<file path="src/rtl/alu_mul_seq.sv">
// alu_mul_seq: multi-cycle WIDTH x WIDTH multiply sequencer (low half of product).
// Borrows the shared combinational ALU and runs shift-and-add: ADD, SHL, SHR per bit.
// Optional macro: MUL_EARLY_EXIT_EN -- finish as soon as the remaining multiplier is zero.
// Ports:
//   clk, reset (async, active-low)
//   req_valid/req_ready, op_a, op_b  : request handshake and operands
//   flush                            : synchronous abort back to IDLE
//   res_valid/res_ready, product     : result handshake and low WIDTH bits of op_a*op_b
//   alu_own, alu_a, alu_b, alu_op,
//   alu_sub, alu_ainv, alu_binv,
//   alu_shimm                        : ALU drive (all zero when alu_own is low)
//   alu_res                          : ALU result
module alu_mul_seq #(
  parameter int unsigned WIDTH = 16,
  parameter int unsigned ITER  = WIDTH
) (
  input  logic             clk,
  input  logic             reset,
  input  logic             req_valid,
  output logic             req_ready,
  input  logic [WIDTH-1:0] op_a,
  input  logic [WIDTH-1:0] op_b,
  input  logic             flush,
  output logic             res_valid,
  input  logic             res_ready,
  output logic [WIDTH-1:0] product,
  output logic             alu_own,
  output logic [WIDTH-1:0] alu_a,
  output logic [WIDTH-1:0] alu_b,
  output logic [2:0]       alu_op,
  output logic             alu_sub,
  output logic             alu_ainv,
  output logic             alu_binv,
  output logic             alu_shimm,
  input  logic [WIDTH-1:0] alu_res
);

  localparam int unsigned CW  = (ITER > 1) ? $clog2(ITER) : 1;
  localparam int unsigned OPW = 3;

  localparam logic [OPW-1:0] OP_ADD = OPW'(3'b000);
  localparam logic [OPW-1:0] OP_SHL = OPW'(3'b101);
  localparam logic [OPW-1:0] OP_SHR = OPW'(3'b111);

  typedef enum logic [2:0] {
    S_IDLE = 3'd0,
    S_ADD  = 3'd1,
    S_SHL  = 3'd2,
    S_SHR  = 3'd3,
    S_DONE = 3'd4
  } state_e;

  state_e           state_q, state_d;
  logic [WIDTH-1:0] acc_q, acc_d;
  logic [WIDTH-1:0] mcand_q, mcand_d;
  logic [WIDTH-1:0] mplier_q, mplier_d;
  logic [CW-1:0]    cnt_q, cnt_d;
  logic [WIDTH-1:0] product_q, product_d;
  logic             res_valid_q, res_valid_d;
  logic             last_iter_c;

  // State and datapath registers
  always_ff @(posedge clk or negedge reset) begin
    if (!reset) begin
      state_q     <= S_IDLE;
      acc_q       <= '0;
      mcand_q     <= '0;
      mplier_q    <= '0;
      cnt_q       <= '0;
      product_q   <= '0;
      res_valid_q <= 1'b0;
    end else begin
      state_q     <= state_d;
      acc_q       <= acc_d;
      mcand_q     <= mcand_d;
      mplier_q    <= mplier_d;
      cnt_q       <= cnt_d;
      product_q   <= product_d;
      res_valid_q <= res_valid_d;
    end
  end

  // Loop termination: fixed count, optionally cut short once the multiplier is exhausted
  always_comb begin
    last_iter_c = (cnt_q == CW'(ITER - 1));
`ifdef MUL_EARLY_EXIT_EN
    if (alu_res == '0) begin
      last_iter_c = 1'b1;
    end
`else
    last_iter_c = last_iter_c;
`endif
  end

  // Next-state and datapath update
  always_comb begin
    state_d   = state_q;
    acc_d     = acc_q;
    mcand_d   = mcand_q;
    mplier_d  = mplier_q;
    cnt_d     = cnt_q;
    product_d = product_q;

    if (flush && (state_q != S_IDLE)) begin
      // Abort: datapath holds, product keeps the last completed result
      state_d = S_IDLE;
    end else begin
      case (state_q)
        S_IDLE: begin
          if (req_valid && !flush) begin
            mcand_d  = op_a;
            mplier_d = op_b;
            acc_d    = '0;
            cnt_d    = '0;
            state_d  = S_ADD;
          end
        end
        S_ADD: begin
          if (mplier_q[0]) begin
            acc_d = alu_res;
          end
          state_d = S_SHL;
        end
        S_SHL: begin
          mcand_d = alu_res;
          state_d = S_SHR;
        end
        S_SHR: begin
          mplier_d = alu_res;
          cnt_d    = CW'(cnt_q + CW'(1));
          if (last_iter_c) begin
            product_d = acc_q;
            state_d   = S_DONE;
          end else begin
            state_d = S_ADD;
          end
        end
        S_DONE: begin
          if (res_ready) begin
            state_d = S_IDLE;
          end
        end
        default: state_d = S_IDLE;
      endcase
    end

    res_valid_d = (state_d == S_DONE);
  end

  // ALU drive and handshake decode from current state
  always_comb begin
    req_ready = (state_q == S_IDLE);
    alu_own   = 1'b0;
    alu_a     = '0;
    alu_b     = '0;
    alu_op    = '0;
    alu_sub   = 1'b0;
    alu_ainv  = 1'b0;
    alu_binv  = 1'b0;
    alu_shimm = 1'b0;
    case (state_q)
      S_ADD: begin
        alu_own = 1'b1;
        alu_op  = OP_ADD;
        alu_a   = acc_q;
        alu_b   = mcand_q;
      end
      S_SHL: begin
        alu_own   = 1'b1;
        alu_op    = OP_SHL;
        alu_a     = mcand_q;
        alu_b     = WIDTH'(1);
        alu_shimm = 1'b1;
      end
      S_SHR: begin
        alu_own   = 1'b1;
        alu_op    = OP_SHR;
        alu_a     = mplier_q;
        alu_b     = WIDTH'(1);
        alu_shimm = 1'b1;
      end
      default: ;
    endcase
  end

  assign product   = product_q;
  assign res_valid = res_valid_q;

endmodule

</file>
<file path="config.mk">
export PLATFORM = ihp-sg13g2
export DESIGN_NAME = alu_mul_seq
export DESIGN_NICKNAME = d
export VERILOG_FILES = /design/src/rtl/alu_mul_seq.sv
export SDC_FILE = /design/constraint.sdc
export NUM_CORES = 1
export LEC_CHECK = 0
export BUFFER_PORTS_ARGS = -buffer_cell sg13g2_buf_2
export CAP_MARGIN = 20
export CORE_ASPECT_RATIO = 1.75
export CORE_MARGIN = 24
export CORE_UTILIZATION = 30
export DETAILED_ROUTE_END_ITERATION = 12
export PLACE_DENSITY = 0.61
export SLEW_MARGIN = 0
export SYNTH_ARGS = -nofsm -noshare
export SYNTH_HDL_FRONTEND = slang
export SYNTH_SLANG_ARGS = --single-unit
</file>
<file path="constraint.sdc">
create_clock -name clk -period 1.8 [get_ports clk]
set_input_delay 0.27 -clock clk [delete_from_list [all_inputs] [get_ports clk]]
set_output_delay 0.27 -clock clk [all_outputs]
set_load 0.005 [all_outputs]
</file>
Yosys cells after proc, flatten, opt, wreduce, memory -nomap -nowiden:

Index checks and enable logic that the tools add are counted.

* add/subtract/negate cells: 1
* equality and inequality tests: 8
* muxes and demuxes: 19
* bitwise logic cells: 1
* reduce and logical (&&, ||, !) cells: 14

Operator list (count)
* case mux 16 bit (2 select lines): 4
* 2-to-1 mux 16 bit: 4
* case mux 16 bit (3 select lines): 1
* case mux 3 bit (5 select lines): 1
* 2-to-1 mux 3 bit: 4
* AND reduction 3 bit: 3
* case mux 4 bit (2 select lines): 1
* == test 3 x 2 -> 1 bit, second input constant: 2
* == test 3 bit, second input constant: 2
* case mux 3 bit (2 select lines): 1
* nonzero test 2 bit: 3
* adder 4 x 1 -> 4 bit, second input constant: 1
* == test 4 bit, second input constant: 1
* 2-to-1 mux 4 bit: 1
* AND reduction 4 bit: 1
* == test 3 x 1 -> 1 bit, second input constant: 1
* zero test 3 bit: 1
* nonzero test 3 bit: 1
* OR reduction 3 bit: 1
* logical AND 1 bit: 2
* 2-to-1 mux 1 bit: 2
* != test 2 x 1 -> 1 bit, second input constant: 1
* != test 2 bit, second input constant: 1
* OR reduction 2 bit: 1
* 2 further kinds: 2

* register bits: 72
* logic and storage cells: 50

Depth between registers and ports, before layout:

Gate-level depths: netlist of the first run.

* depth after elaboration: 6
* gate-level depth with buffers: 7
* depth with buffers taken out: 4

Worst setup path after synthesis of the first run:

OpenSTA, ideal clock, no wires.

* kind: input -> register
* from: in flush
* to: reg mcand_q[10]
* arrival: 1.031 ns
* data required time: 1.678 ns
* slack: 0.648 ns
* cell stages on the path: 4
* path buffers: 2
* path through: buf_2 -> nor4_2 -> buf_8 -> mux2_1

* longest elaborated chain between the ends: 4
* elaborated cells on any way between the ends: 6
* classes of those cells: 1 x eq/ne; 1 x bitwise; 4 x reduce/logical

Ends and longest elaborated chain
* from (decl): line 23 `input logic flush,`
* zero test 1 bit: line 110 `if (req_valid && !flush) begin`
* logical AND 1 bit: line 110
* != test 2 x 1 -> 1 bit (no source line)
* AND reduction 3 bit (no source line) (*)
* to (signal assigned): line 75 `mcand_q <= mcand_d;`
* to (decl): line 55 `logic [WIDTH-1:0] mcand_q, mcand_d;`

Every way passes the cells marked *; elsewhere a longest branch is shown, timed or not.
A chain may end at the register's enable or synchronous reset.

Worst setup path after layout of the first run:

* from: reg state_q[0]
* to: out alu_op[1]

* longest elaborated chain between the ends: 2
* elaborated cells on any way between the ends: 3
* classes of those cells: 2 x eq/ne; 1 x mux

Ends and longest elaborated chain
* from (decl): line 53 `state_e state_q, state_d;`
* from (signal assigned): line 73 `state_q <= state_d;`
* == test 3 x 2 -> 1 bit: line 161 `case (state_q)`
* case mux 3 bit (2 select lines) (*): line 161
* to (decl): line 30 `output logic [2:0] alu_op,`

Marks and branches as above.

==> metrics.log, run 1 <==
INFO  metric floorplan.die.height = 248 um
INFO  metric tritoncts = done
INFO  metric grtUsagemetal4 = 0%
INFO  metric clock_latency = 300 ps
INFO  metric floorplan.tapcells = 0
INFO  metric cts_made_buffers = 17
INFO  metric drt-wirelength-per-cell = 33.7 um
INFO  metric post-cts-setup-buffers = 0
INFO  metric ant_nets = 0
INFO  metric timing_worst_slew_pin_value = 293 ps
INFO  metric antenna_violations_before_repair = 0
INFO  metric worst_setup_path_start_kind = flop
INFO  metric synth_area_leaders = dfrbpq_1 (51%), mux2_1 (26%), nand2_1 (3.6%), o21ai_1 (2.9%), a22oi_1 (2.7%)
INFO  metric sequential_element_share_of_the_synthesized_area = 50.8%
INFO  metric power_density_over_the_cells = 654 nW/um^2
INFO  metric layout_min_cycle_time = 1640 ps
INFO  metric cts.sinks = 71
INFO  metric post_cts_hold_buffers = 0
INFO  metric finalCritPeriodShare = 91.3%
INFO  metric die_area = 40200 um^2
INFO  metric synth-seq-cells = 71
INFO  metric yosys_warnings = 1
INFO  metric post_route_skew = 7.54 ps
INFO  metric grt_util_metal3 = 9.16%
INFO  metric fin_hold_ws = 154 ps
INFO  metric worstSetupPathType = reg2out
INFO  metric wirelength = 16800 um
INFO  metric crit_fanout = 8
INFO  metric syn_to_final_growth = 26.8%
INFO  metric global_route.peak_usage_layer = Metal2
INFO  metric detailroute.via_count = 3044
INFO  metric global_route_wire_length_before_repair = 24900 um
INFO  metric initial_cell_density_of_the_core = 30.5%
INFO  metric syn-cell-area = 6850 um^2
INFO  metric die_w = 162 um
INFO  metric ir_worst_vdd = 8.84 mV
INFO  metric number_of_standard_cells_after_synthesis = 344
INFO  metric worst_hold_path_type = in2reg
INFO  metric ios = 111
INFO  metric slew-limit-headroom = 88.3%
INFO  metric finish.net_count = 546
INFO  metric groute.usage.overall = 5.77%
INFO  metric number_of_pins_with_negative_max_slew_slack_in_the_final_report = 0
INFO  metric synthDistinctLibCells = 27
INFO  metric synth_area_per_cell = 19.9 um^2
INFO  metric cts_max_path_buffers = 2
INFO  metric core_utilization_of_the_finished_layout = 38.7%
INFO  metric synth_top_area_share = 50.8%
INFO  metric groute.layer.metal2.usage = 14.5%
INFO  metric run_status = finished with violations
INFO  metric grt_max_degree = 17
INFO  metric viasPerCell = 6.09
INFO  metric postCtsResizedCells = 0
INFO  metric cellLeakagePower = 0.915 uW
INFO  metric std_cell_rows = 52
INFO  metric violations_in_the_final_reports = max-fanout violations
INFO  metric insertedDiodeCount = 0
INFO  metric io_buffer_count = 107
INFO  metric gp_congestion = 0.557
INFO  metric remaining_drc_errors = 0
INFO  metric initialDrtViolationCount = 143
INFO  metric setup_violations = 0
INFO  metric max_clock_freq = 608 MHz
INFO  metric post_route_cells_drive_above_1_share = 26.4%
INFO  metric cp.arrival = 1370 ps
INFO  metric synth_top_cell_by_area = dfrbpq_1
INFO  metric number_of_max_fanout_violations_in_the_final_report = 1
INFO  metric grt-ovfl-total = 0
INFO  metric required = 1530 ps
INFO  metric dr.pass1.iters = 4
INFO  metric setup.worst_path.end_class = output pin
INFO  metric vias_in_the_first_global_route = 3277
INFO  metric post-dp-hpwl = 13900 um
INFO  metric htree_num_levels = 4
INFO  metric final_hold_viol_count = 0
INFO  metric clkTransAtPathRegs = 30 ps
INFO  metric maxCapViolations = 0
INFO  metric grt_setup_unrepaired = false
INFO  metric tns = 0 ps
INFO  metric cts-root-buf = buf_8
INFO  metric core-area = 22500 um^2
## per-stage QoR
step                instance area [um^2]  total power, uW  cells  worst slack (ps)
finish                              8690             5690    500               156
global route                        8690             5910    500              17.3
CTS                                 8680             5720    500              36.7
detailed placement                  7890             3810    474               357
global placement                    7890             3790    474               375
floorplan                           6870             3420    346               648
## worst max-delay path: stages (launching register included)
cell      delay, ps
dfrbpq_1        260
buf_2           170
nand3b_1        140
buf_1           170
buf_1           170
inv_1            70
buf_2            90
## flip-flops by register name (all words and copies together) (netlist names)
signal	count
acc_q	16
res_valid	1
product	16
mcand_q	16
mplier_q	16
state_q	2
cnt_q	4
## routing by layer
metal   up-vias  wire [um]
Metal1     1553          -
Metal2     1449       8940
Metal3       42       7740
Metal4        0        167
Metal5        -          0
## cell families after synthesis
family / Yosys count / share of synthesized area (%)
simple gates: 93 / 11.3
other cells: 1 / 0.106
xor+xnor: 2 / 0.424
mux: 97 / 25.7
flops: 71 / 50.8
compound gates: 44 / 6.37
buf+inv: 36 / 5.35
## final timing paths
check                                           from                      end  slack, ps  depth (start not counted)
worst min register to register  acc_q[1]$_DFFE_PN0P_     acc_q[1]$_DFFE_PN0P_        300                          2
min in group asynchronous                      reset     acc_q[8]$_DFFE_PN0P_        400                          2
worst min-delay path                      alu_res[6]     acc_q[6]$_DFFE_PN0P_        150                          3
max in group asynchronous                      reset  mplier_q[0]$_DFFE_PN0P_       1070                          3
worst max-delay path            state_q[0]$_DFF_PN0_                alu_op[1]        160                          6
worst max register to register  state_q[0]$_DFF_PN0_   mcand_q[2]$_DFFE_PN0P_        370                          5
## final cells by class
class,instances,area (um^2)
sequential,71,3480
tie,3,21.8
clock inverter,9,49.0
clock buffer,17,749
timing repair buffer,160,1360
multi-input combinational,236,3000
fill,1421,13800
inverter,4,21.8
## Yosys cell counts
cell type and count:
xor2_1 1, xnor2_1 1, nand3b_1 3, nand2_1 34
a22oi_1 17, nor2_1 24, nand2b_1 1, mux2_1 97
o21ai_1 22, buf_8 6, buf_1 21, buf_4 1
nor3_1 6, nor3_2 1, or2_1 2, and2_1 16
nor2b_1 2, or3_1 1, a21oi_1 3, a21o_1 2
nor4_2 1, buf_2 4, dfrbpq_1 71, nand3_1 1
tielo 1, nand4_1 1, inv_1 4
## cell usage in the layout (no fill, tap or decap), drive strengths merged, types with 7 or more instances in the layout
cell type | netlist | routed
inv | 4 | 13
nor2 | 24 | 24
o21ai | 22 | 22
mux2 | 97 | 97
a22oi | 17 | 17
nand2 | 34 | 34
buf | 32 | 177
and2 | 16 | 16
dfrbpq | 71 | 71
nor3 | 7 | 7
## where the power goes
group,switching [uW],internal [uW],total (uW)
logic,416,534,950
registers,183,2650,2840
clock network,555,1340,1900
total,1150,4530,5690
No activity file was read; power rests on OpenSTA's default activity.
==> inputs of run 2 (changes only) <==
--- a/config.mk
+++ b/config.mk
@@ -11,7 +11,7 @@
 export CORE_MARGIN = 24
 export CORE_UTILIZATION = 30
 export DETAILED_ROUTE_END_ITERATION = 12
-export PLACE_DENSITY = 0.61
+export PLACE_DENSITY = 0.63
 export SLEW_MARGIN = 0
 export SYNTH_ARGS = -nofsm -noshare
 export SYNTH_HDL_FRONTEND = slang
==> constraint.sdc (replaced) <==
create_clock -name clk -period 1.45 [get_ports clk]
set_input_delay 0.2175 -clock clk [delete_from_list [all_inputs] [get_ports clk]]
set_output_delay 0.2175 -clock clk [all_outputs]
set_load 0.005 [all_outputs]
==> run 2 against run 1 <==
  * The run still ends with max-fanout violations unresolved
  * Worst setup slack worse by 75 ps
  * Hold slack got worse by 47 ps
  * Power grew 25%
  * Combinational power is 31% higher
  * Clock skew down 1.5 ps
==> metrics.log, run 2 (synthesized netlist as in run 1, its figures left out) <==
INFO  metric post-dp-hpwl = 13900 um
INFO  metric cts-root-buf = buf_8
INFO  metric wirelength = 17300 um
INFO  metric worst_hold_path_type = in2reg
INFO  metric placed_cells = 476
INFO  metric run_status = finished with violations
INFO  metric instances_no_fill = 504
INFO  metric layout_min_cycle_time = 1370 ps
INFO  metric viasPerCell = 5.93
INFO  metric post_cts_hold_buffers = 0
INFO  metric drt-wirelength-per-cell = 34.3 um
INFO  metric worst_slack = 81.3 ps
INFO  metric finalCritPeriodShare = 94.4%
INFO  metric io_buffer_count = 107
INFO  metric floorplan.tapcells = 0
INFO  metric cts_made_buffers = 17
INFO  metric number_of_pins_with_negative_max_slew_slack_in_the_final_report = 0
INFO  metric timing.rr.end = product[3]$_DFFE_PN0P_
INFO  metric die_area = 40200 um^2
INFO  metric detailroute.via_count = 2991
INFO  metric htree_num_levels = 4
INFO  metric insertedDiodeCount = 0
INFO  metric die_w = 162 um
INFO  metric hold_path_end = acc_q[15]$_DFFE_PN0P_
INFO  metric remaining_drc_errors = 0
INFO  metric floorplan.die.height = 248 um
INFO  metric dpl-instance-area = 7940 um^2
INFO  metric setup_violations = 0
INFO  metric ios = 111
INFO  metric cts.sinks = 71
INFO  metric post-route-cell-area = 8840 um^2
INFO  metric finish.net_count = 550
INFO  metric intPower = 5670 uW
INFO  metric clock_latency = 300 ps
INFO  metric ant_nets = 0
INFO  metric number_of_max_fanout_violations_in_the_final_report = 1
INFO  metric initialDrtViolationCount = 146
INFO  metric tritoncts = done
INFO  metric maxCapViolations = 0
INFO  metric post-place-ws = 135 ps
INFO  metric worstHoldStart = alu_res[15]
INFO  metric dr.pass1.iters = 4
INFO  metric grt_max_degree = 17
INFO  metric max_clock_freq = 731 MHz
INFO  metric layout_commonest_cell = buf_2
INFO  metric power_density_over_the_cells = 806 nW/um^2
INFO  metric core-area = 22500 um^2
INFO  metric timing_worst_slew_pin_value = 286 ps
INFO  metric violations_in_the_final_reports = max-fanout violations
INFO  metric tns = 0 ps
INFO  metric comb_power_share = 17.5%
INFO  metric cell_by_cell_listing_of_the_critical_path = buf_4 > nor3_2 > buf_2 > buf_4 > and2_1 > buf_2
INFO  metric setup.worst_path.end_class = output pin
INFO  metric worst_setup_path_start_kind = flop
INFO  metric most-common-layout-cells = buf_2 (127), mux2_1 (97), dfrbpq_1 (69)
INFO  metric syn_to_final_growth = 28.9%
INFO  metric timing.hold.worst_path_depth = 3
INFO  metric final_hold_viol_count = 0
INFO  metric power.share.clock = 33.1%
INFO  metric required = 1230 ps
INFO  metric worstSetupPathType = reg2out
INFO  metric sw_frac_of_total = 20.4%
INFO  metric ir_worst_vdd = 13.1 mV
INFO  metric antenna_violations_before_repair = 0
INFO  metric reg2reg_setup_slack = 180 ps
INFO  metric std_cell_rows = 52
INFO  metric gp_congestion = 0.556
INFO  metric initial_cell_density_of_the_core = 30.5%
INFO  metric timing.critical_path.slowest_stage_cell = dfrbpq_2
INFO  metric grt-ovfl-total = 0
INFO  metric power.total = 7120 uW
INFO  metric p_switching = 1450 uW
INFO  metric vias_in_the_first_global_route = 3377
INFO  metric post_route_cells_drive_above_1_share = 31.5%
INFO  metric post_route_skew = 6.06 ps
INFO  metric regToRegStartpoint = cnt_q[0]$_DFFE_PN0P_
INFO  metric cellLeakagePower = 0.915 uW
INFO  metric clkTransAtPathRegs = 30 ps
INFO  metric global_route_wire_length_before_repair = 25600 um
INFO  metric ff2ff_path_depth = 4
INFO  metric cp.arrival = 1150 ps
INFO  metric share_seq_of_total_power = 49.4%
INFO  metric slowest_delay = 210 ps
INFO  metric cts_max_path_buffers = 2
INFO  metric crit_fanout = 8
INFO  metric slew-limit-headroom = 88.6%
INFO  metric groute.usage.overall = 6.00%
run 2: power by group through the flow:
| stage | registers, uW | logic (uW) | clock network (uW) |
|---|---|---|---|
| floorplan | 3450 | 802 | 0 |
| global placement | 3540 | 1200 | 0 |
| detailed placement | 3540 | 1220 | 0 |
| CTS | 3520 | 1240 | 2390 |
| global route | 3570 | 1380 | 2470 |
| finish | 3520 | 1240 | 2360 |
run 2: metrics by stage:
step	hold slack, ps	util (%)
finish	108	39.4
detailed placement	291	35.4
floorplan	272	-
CTS	91.8	39.1
global placement	285	35.4
global route	79.7	39.4
run 2: worst max-delay path by stage:
stage	start	endpoint	cells past startpoint	slack, ps
after floorplan	res_valid$_DFF_PN0_	product[10]$_DFFE_PN0P_	6	320
after global placement	state_q[1]$_DFF_PN0_	mcand_q[4]$_DFFE_PN0P_	5	150
after detailed placement	state_q[1]$_DFF_PN0_	alu_b[8]	6	130
after CTS	state_q[1]$_DFF_PN0_	alu_b[0]	5	3
after global routing	res_valid$_DFF_PN0_	alu_op[1]	5	-5
final	state_q[1]$_DFF_PN0_	alu_b[3]	6	80
run 2: layer usage:
metal   global-route usage, %  part of all wire, %  wire length, um
Metal5                      0                    0                0
Metal4                      0                  1.2              204
Metal3                   9.53                   46             7870
Metal2                   15.0                   53             9190
run 2: what timing repair did:
| action | 4_1_cts | 5_1_grt |
|---|---|---|
| endpoints found under the setup margin | 32 | 35 |
| setup buffers | 1 | 1 |
| gates resized for setup | 9 | 17 |
run 2: worst max-delay path, delay by kind of cell (launching register included):
| family | cells | cell delay (ps) |
|---|---|---|
| buf+inv | 4 | 460 |
| flops | 1 | 210 |
| simple gates | 2 | 180 |
run 2: cell type report:
type / instances / area, um^2
Fill cell: 1381 / 13600
Sequential cell: 71 / 3480
Multi-Input combinational cell: 236 / 3020
Timing Repair Buffer: 164 / 1500
Clock buffer: 17 / 749
Clock inverter: 9 / 49.0
Inverter: 4 / 21.8
Tie cell: 3 / 21.8
==> inputs of run 3 (changes only) <==
--- a/config.mk
+++ b/config.mk
@@ -11,7 +11,7 @@
 export CORE_MARGIN = 24
 export CORE_UTILIZATION = 30
 export DETAILED_ROUTE_END_ITERATION = 12
-export PLACE_DENSITY = 0.63
+export PLACE_DENSITY = 0.61
 export SLEW_MARGIN = 0
 export SYNTH_ARGS = -nofsm -noshare
 export SYNTH_HDL_FRONTEND = slang
==> constraint.sdc (replaced) <==
create_clock -name clk -period 1.6 [get_ports clk]
set_input_delay 0.24 -clock clk [delete_from_list [all_inputs] [get_ports clk]]
set_output_delay 0.24 -clock clk [all_outputs]
set_load 0.005 [all_outputs]
==> run 3 against run 2 <==
  * The run still ends with max-fanout violations unresolved
  * Critical path depth stayed put
  * Non-clock buffer count stayed put
  * Via count is 0.37% higher
  * Largest cell class unchanged
  * Largest power group unchanged
==> metrics.log, run 3 (synthesized netlist as in run 1, its figures left out) <==
INFO  metric run_status = finished with violations
INFO  metric violations_in_the_final_reports = max-fanout violations
INFO  metric floorplan.tapcells = 0
INFO  metric cts-root-buf = buf_8
INFO  metric final_hold_viol_count = 0
INFO  metric antenna_violations_before_repair = 0
INFO  metric setup_violations = 0
INFO  metric dpl-instance-area = 7920 um^2
INFO  metric cell_by_cell_listing_of_the_critical_path = buf_1 > buf_4 > mux2_1 > a22oi_1 > nor2_1 > buf_2
INFO  metric detailroute.via_count = 3002
INFO  metric ios = 111
INFO  metric slowest_delay = 230 ps
INFO  metric post_cts_hold_buffers = 0
INFO  metric vias_in_the_first_global_route = 3342
INFO  metric num-fill-cells = 1427
INFO  metric die_w = 162 um
INFO  metric post-route-cell-area = 8750 um^2
INFO  metric multi_input_gate_area = 3010 um^2
INFO  metric grtUsagemetal4 = 0.0893%
INFO  metric setup.worst_path.end_class = output pin
INFO  metric grt_util_metal3 = 9.40%
INFO  metric clkTransAtPathRegs = 30 ps
INFO  metric worst_setup_path_start_kind = flop
INFO  metric maxCapViolations = 0
INFO  metric dr.pass1.iters = 4
INFO  metric crit_fanout = 8
INFO  metric tritoncts = done
INFO  metric gp_congestion = 0.564
INFO  metric ir_worst_vdd = 7.05 mV
INFO  metric cts.sinks = 71
INFO  metric clock_latency = 290 ps
INFO  metric post-cts-setup-buffers = 0
INFO  metric number_of_max_fanout_violations_in_the_final_report = 1
INFO  metric timing_worst_slew_pin_value = 252 ps
INFO  metric cellLeakagePower = 0.910 uW
INFO  metric worstSetupPathType = reg2out
INFO  metric drt-wirelength-per-cell = 33.4 um
INFO  metric layout_commonest_cell = buf_2
INFO  metric final-seq-area = 3480 um^2
INFO  metric htree_num_levels = 4
INFO  metric path_buf_inv = 3
INFO  metric io_buffer_count = 107
INFO  metric core-area = 22500 um^2
INFO  metric grt_max_degree = 17
INFO  metric worst_hold_path_type = in2reg
INFO  metric ant_nets = 0
INFO  metric die_area = 40200 um^2
INFO  metric groute.usage.overall = 5.78%
INFO  metric grt-ovfl-total = 0
INFO  metric std_cell_rows = 52
INFO  metric grt_setup_unrepaired = false
INFO  metric cts_made_buffers = 17
INFO  metric syn_to_final_growth = 27.6%
INFO  metric number_of_pins_with_negative_max_slew_slack_in_the_final_report = 0
INFO  metric global_route.peak_usage_layer = Metal2
INFO  metric slew-limit-headroom = 89.9%
INFO  metric finalCritPeriodShare = 91.9%
INFO  metric tns = 0 ps
INFO  metric required = 1360 ps
INFO  metric insertedDiodeCount = 0
INFO  metric remaining_drc_errors = 0
INFO  metric wirelength = 16800 um
INFO  metric critical_path.top_delay_family = buffers and inverters
INFO  metric initialDrtViolationCount = 142
INFO  metric layout_min_cycle_time = 1470 ps
INFO  metric global_route_wire_length_before_repair = 24900 um
INFO  metric timing.critical_path.slowest_stage_cell = dfrbpq_1
INFO  metric post-dp-hpwl = 13800 um
INFO  metric max_clock_freq = 680 MHz
INFO  metric floorplan.die.height = 248 um
INFO  metric finish.net_count = 550
INFO  metric cts_max_path_buffers = 2
INFO  metric post_route_cells_drive_above_1_share = 27.6%
INFO  metric post_route_skew = 5.41 ps
INFO  metric initial_cell_density_of_the_core = 30.5%
INFO  metric cp.arrival = 1230 ps
INFO  metric groute.layer.metal2.usage = 14.1%
INFO  metric viasPerCell = 5.96
INFO  metric most-common-layout-cells = buf_2 (116), mux2_1 (97), dfrbpq_1 (70)
INFO  metric power_density_over_the_cells = 733 nW/um^2
-- run 3: cell types whose count changed in the layout (fill, tap and decap cells not counted) --
cell	delta
nor2b_2	-2
nor2b_1	+2
buf_1	+17
buf_4	-4
dfrbpq_2	-1
buf_8	-2
dfrbpq_1	+1
buf_2	-11
-- run 3: timing repair --
| action | 4_1_cts | 5_1_grt |
|---|---|---|
| endpoints found under the setup margin | 15 | 27 |
| resized for setup | 5 | 5 |
| gates cloned | 0 | 0 |
-- run 3: worst min-delay path, stage by stage --
cell     delay (ps)
buf_2            70
nand2_1          40
o21ai_1          50
-- run 3: area by class of cell --
class	instances	share of cell area, %
timing repair buffer	164	16.2
multi-input combinational	236	34.4
tie	3	0.249
inverter	4	0.249
clock inverter	9	0.560
clock buffer	17	8.57
sequential	71	39.8
-- run 3: metal layers --
| metal | up-vias | routed length, um |
|---|---|---|
| Metal1 | 1562 | - |
| Metal2 | 1396 | 8630 |
| Metal3 | 44 | 7820 |
| Metal4 | 0 | 360 |
| Metal5 | - | 0 |
-- run 3: worst paths after layout --
| kind | startpoint | to | slack (ps) | cells after the start |
|---|---|---|---|---|
| min in group asynchronous | reset | product[5]$_DFFE_PN0P_ | 160 | 1 |
| worst min-delay path | alu_res[7] | acc_q[7]$_DFFE_PN0P_ | 140 | 3 |
| worst min register to register | acc_q[11]$_DFFE_PN0P_ | acc_q[11]$_DFFE_PN0P_ | 300 | 2 |
| worst max-delay path | state_q[1]$_DFF_PN0_ | alu_a[4] | 130 | 6 |
| max in group asynchronous | reset | mcand_q[1]$_DFFE_PN0P_ | 940 | 3 |
| worst max register to register | state_q[1]$_DFF_PN0_ | mplier_q[3]$_DFFE_PN0P_ | 290 | 6 |
-- run 3: through the flow --
stage	setup WS (ps)	utilization (%)	total power (uW)	hold slack, ps	std cells
floorplan	473	-	3850	272	346
detailed placement	227	35.3	4300	286	478
finish	130	38.9	6410	138	504
CTS	18.7	38.9	6450	113	504
global placement	241	35.3	4260	284	478
global route	5.92	38.9	6660	113	504
-- run 3: power breakdown --
part           total, uW  internal (uW)  switching, uW
combinational       1090            615            476
clock               2130           1510            619
sequential          3190           2990            200
